[src/rtl/parity_pkg.sv]
// Shared types and constants for the parity frame accumulator and its helpers.
package parity_pkg;

    typedef enum logic {
        IDLE  = 1'b0,
        ACCUM = 1'b1
    } parState_t;

    localparam logic PAR_EVEN = 1'b0;
    localparam logic PAR_ODD  = 1'b1;

endpackage

[src/rtl/parity_tree.sv]
// Purely combinational XOR reduction of one data word; reused by wider link checkers.
module parity_tree #(
    parameter int WIDTH = 4
) (
    input  logic [WIDTH-1:0] in_data,
    output logic             parity
);

    assign parity = ^in_data;

endmodule

[src/rtl/parity_frame_accum.sv]
// Registered per-word parity plus frame parity/length accumulation over a
// valid-qualified word stream, with frames closed by in_last or a length limit.
module parity_frame_accum
    import parity_pkg::*;
#(
    parameter  int WIDTH     = 4,
    parameter  int MAX_FRAME = 16,
    localparam int CW        = $clog2(MAX_FRAME + 1)
) (
    input  logic             clk,
    input  logic             reset,
    input  logic             in_valid,
    input  logic [WIDTH-1:0] in_data,
    input  logic             in_last,
    input  logic             odd_mode,
    output logic             word_par,
    output logic             word_valid,
    output logic             frame_par,
    output logic [CW-1:0]    frame_len,
    output logic             frame_valid,
    output logic             overflow
);

    parState_t     r_state;
    logic          r_acc;
    logic [CW-1:0] r_cnt;
    logic          r_modeQ;

    logic          w_par;
    logic          w_sense;
    logic          w_accNext;
    logic [CW-1:0] w_cntNext;
    logic          w_hitMax;

    parity_tree #(.WIDTH(WIDTH)) u_parityTree (
        .in_data (in_data),
        .parity  (w_par)
    );

    // The first word of a frame uses the live sense; later words use the latched one.
    assign w_sense   = (r_state == IDLE) ? odd_mode : r_modeQ;
    assign w_accNext = r_acc ^ w_par;
    assign w_cntNext = r_cnt + CW'(1);
    assign w_hitMax  = (w_cntNext == CW'(MAX_FRAME));

    always_ff @(posedge clk) begin
        if (reset) begin
            r_state     <= IDLE;
            r_acc       <= 1'b0;
            r_cnt       <= '0;
            r_modeQ     <= PAR_EVEN;
            word_par    <= 1'b0;
            word_valid  <= 1'b0;
            frame_par   <= 1'b0;
            frame_len   <= '0;
            frame_valid <= 1'b0;
            overflow    <= 1'b0;
        end else begin
            word_valid  <= 1'b0;
            frame_valid <= 1'b0;
            if (in_valid) begin
                word_valid <= 1'b1;
                word_par   <= w_par ^ w_sense;
                case (r_state)
                    IDLE: begin
                        r_modeQ <= odd_mode;
                        r_acc   <= w_par;
                        r_cnt   <= CW'(1);
                        if (in_last) begin
                            frame_par   <= w_par ^ odd_mode;
                            frame_len   <= CW'(1);
                            overflow    <= 1'b0;
                            frame_valid <= 1'b1;
                        end else begin
                            r_state <= ACCUM;
                        end
                    end
                    ACCUM: begin
                        // in_last wins over the length limit, so a coinciding close is not an overflow.
                        if (in_last || w_hitMax) begin
                            frame_par   <= w_accNext ^ r_modeQ;
                            frame_len   <= w_cntNext;
                            overflow    <= ~in_last;
                            frame_valid <= 1'b1;
                            r_state     <= IDLE;
                        end else begin
                            r_acc <= w_accNext;
                            r_cnt <= w_cntNext;
                        end
                    end
                    default: r_state <= IDLE;
                endcase
            end
        end
    end

endmodule

[config.mk]
export PLATFORM = ihp-sg13g2
export DESIGN_NAME = parity_frame_accum
export DESIGN_NICKNAME = d
export VERILOG_FILES = /design/src/rtl/parity_pkg.sv /design/src/rtl/parity_tree.sv /design/src/rtl/parity_frame_accum.sv
export SDC_FILE = /design/constraint.sdc
export NUM_CORES = 1
export LEC_CHECK = 0
export BUFFER_PORTS_ARGS = -buffer_cell sg13g2_buf_2
export CAP_MARGIN = 20
export CORE_AREA = 22 22 85 88
export CTS_CLUSTER_DIAMETER = 50
export CTS_CLUSTER_SIZE = 5
export DETAILED_ROUTE_END_ITERATION = 10
export DIE_AREA = 0 0 107 110
export HOLD_SLACK_MARGIN = 0.03
export PLACE_DENSITY = 0.79
export SYNTH_ARGS = -nofsm -noshare
export SYNTH_HDL_FRONTEND = slang
export SYNTH_SLANG_ARGS = --single-unit
[constraint.sdc]
create_clock -name clk -period 1.3 [get_ports clk]
set_clock_uncertainty 0.05 [all_clocks]
set_input_delay 0.26 -clock clk [delete_from_list [all_inputs] [get_ports clk]]
set_output_delay 0.26 -clock clk [all_outputs]
set_load 0.02 [all_outputs]
==> impl_metrics.yaml <==
status:
  run_status: "finished, final reports clean"
synthesis:
  synth_cell_type_count: 28
  ys_seq_elements: 18
  synth_warnings: 1
  netlist_instances: 108
  synth-seq-area-share_pct: 47.41
  post_synth.cell_area_avg_um2: 17.22
  syn-cell-area_mm2: 0.001860
cts:
  htree_num_levels: 2
  cts_made_buffers: 5
  ctsHoldBuffers: 0
  cts.sink_count: 18
  cts_resized: 0
  clock_transition_time_at_the_flip_flop_clock_pins_of_the_worst_setup_and_hold_paths_ns: 0.06
  tritoncts: "done"
  clkLatencyLatePin_ns: 0.19
  clock_tree.buffer_depth: 2
  root_buffer: "sg13g2_buf_2"
  cts_post_setup_buffers_inserted: 0
grt:
  grt_overflow_total: 0
  grt_use_total_pct: 4.232
  antenna_found_initial: 0
  grt_first_pass_wirelength_um: 5248
  grt_start_max_net_pins: 9
  first_global_vias: 883
route:
  antenna_violating_nets_post_route: 0
  route.detailed.wl_per_inst_um: 21.40
  dr_wl_metal4_um: 108
  count_of_routing_violations_after_the_opening_detailed_route_iteration: 68
  detail_route.drc_violations: 0
  postRouteWirelength_um: 3253
  via_per_inst: 5.592
  first_pass_iters: 4
  metal3_wirelength_um: 1322
  wl_metal2_um: 1822
  num_vias: 850
timing:
  totalNegativeSetupSlack_ns: 0
  pins_over_their_fanout_limit: 0
  whs_ns: 0.1831
  finalWorstPathRequiredPeriod_ns: 1.140
  relSlewSlack_pct: 87.94
  post-route-period-util_pct: 87.69
  max_freq_ghz: 0.8772
  finalHoldViolations: 0
  timing.final.max_slew_violations: 0
  worstMarginPinSlew_ns: 0.3025
  final-setup-viol-count: 0
  unrepaired_setup_endpoints_after_global_routing: "no"
setup_path:
  cp-end-kind: "flop"
  startpoint: "r_state"
  cp_num_buf_inv: 1
  worstPathMaxFanout: 8
  worst_path_dominant_cell_family: "simple AND/OR/NAND/NOR gates"
  critPathLaunchType: "flop"
  cp_slowest_cell: "sg13g2_dfrbpq_1"
  worst_r2r_startpoint: "r_state"
  max_stage_delay_ns: 0.28
  crit_arrival_ns: 1.15
  cp_cell_sequence: "nor2b_1 -> a21o_2 -> buf_1 -> a21oi_1 -> nor3_1"
  worst_ep_required_time_ns: 1.31
  criticalPathCategory: "flop to flop"
floorplan:
  starting_utilization_of_the_core_area_pct: 46.03
  row_count: 17
  design.core.area_mm2: 0.004041
  die-height_um: 110
  floorplan.die_area_mm2: 0.01177
  fp.dieW_um: 107
  number_of_top_level_design_ports: 19
  nWellTaps: 0
final_layout:
  nets: 161
  filler_cell_count: 243
  post_route_cells_drive_above_1_share_pct: 17.76
  most-common-layout-cells: "sg13g2_buf_2, sg13g2_dfrbpq_1, sg13g2_tiehi"
  syn_to_final_growth_pct: 14.44
  antennaDiodeCount: 0
  layout_commonest_cell: "sg13g2_buf_2"
  finalNonFillerCells: 152
placement:
  detailedPlacementHpwl_um: 2563
  port_buffers: 18
  gpl.final_weighted_congestion: 0.4952
  dp_cells: 145
power:
  power_density_mw_per_mm2: 516.1
  leakage_nw: 125.7
  power.total_mw: 1.098
  irDropWorstVdd_uv: 3319
run:
  cap_viol_max_count: 0
hold_path:
  timing.hold.worst.start: "reset"
  min_delay_path_class: "primary input to flop"
-- cells in the mapped netlist --
cell type | instances | area (um^2)
sg13g2_buf_1 | 2 | 14.52
sg13g2_tiehi | 1 | 7.258
sg13g2_a21oi_2 | 1 | 14.52
sg13g2_nor4_1 | 2 | 21.77
sg13g2_a21oi_1 | 15 | 136.1
sg13g2_nor2_1 | 5 | 36.29
sg13g2_a21o_1 | 2 | 25.40
sg13g2_nand3_1 | 3 | 27.22
sg13g2_mux2_1 | 1 | 18.14
sg13g2_buf_16 | 1 | 45.36
sg13g2_inv_1 | 5 | 27.22
sg13g2_and4_2 | 1 | 16.33
sg13g2_and2_1 | 2 | 18.14
sg13g2_dfrbpq_1 | 18 | 881.8
sg13g2_nand4_1 | 6 | 65.32
sg13g2_nand2_1 | 4 | 29.03
sg13g2_xor2_1 | 3 | 43.55
sg13g2_o21ai_1 | 13 | 117.9
sg13g2_and4_1 | 1 | 14.52
sg13g2_a221oi_1 | 1 | 14.52
sg13g2_xnor2_1 | 7 | 101.6
sg13g2_nor3_1 | 3 | 27.22
sg13g2_buf_2 | 1 | 9.072
sg13g2_nand2b_1 | 2 | 18.14
sg13g2_buf_8 | 3 | 70.76
sg13g2_nor3_2 | 1 | 16.33
sg13g2_a21o_2 | 1 | 14.52
sg13g2_nor2b_1 | 3 | 27.22
-- report_power, final --
group	internal [mW]	switching [mW]	total, mW
clock network	0.0809	0.118	0.199
registers	0.771	0.00966	0.781
logic	0.0458	0.0726	0.118
-- stage by stage --
step                      utilization (%)  worst slack [ns]  area, um^2
after floorplan                         -            0.2548        1983
after global placement              51.28            0.2169        2072
after detailed placement            51.28            0.1604        2072
after CTS                           52.67            0.1886        2128
after global routing                52.67           0.06450        2128
final                               52.67            0.1601        2128
-- cell families after synthesis --
kind of cell	count (synthesis)	synth area share, %
xor+xnor	10	7.805
buf+inv	12	8.976
simple gates	33	17.07
other cells	1	0.3902
mux	1	0.9756
flops	18	47.41
compound gates	33	17.37
-- metal layers --
| layer | global-route usage (%) | part of all wire [%] | up-vias |
|---|---|---|---|
| Metal3 | 6.210 | 41 | 24 |
| Metal2 | 11.27 | 56 | 362 |
| Metal1 | - | - | 464 |
| Metal4 | 0 | 3.3 | 0 |
| Metal5 | 0 | 0 | - |
-- state kept, by name, indices dropped and copies added, names as in the netlist --
| signal | flops |
|---|---|
| frame_len | 5 |
| frame_par | 1 |
| frame_valid | 1 |
| overflow | 1 |
| r_acc | 1 |
| r_cnt | 5 |
| r_modeQ | 1 |
| r_state | 1 |
| word_par | 1 |
| word_valid | 1 |
-- final timing paths --
path                                endpoint  slack [ns]  cells after the start
worst max register to register  frame_len[0]        0.16                      5
worst min-delay path                   r_acc        0.18                      2
worst min register to register  frame_len[0]        0.25                      2
worst max-delay path            frame_len[0]        0.16                      5
-- layout make-up --
type	instances	area, um^2	area share, %
clock buffer	5	45.36	2.131
inverter	5	27.22	1.279
tie	18	130.6	6.138
multi-input combinational	77	803.8	37.77
sequential	18	881.8	41.43
timing repair buffer	27	228.6	10.74
clock inverter	2	10.89	0.5115
Power figures use the tool's default switching activity.
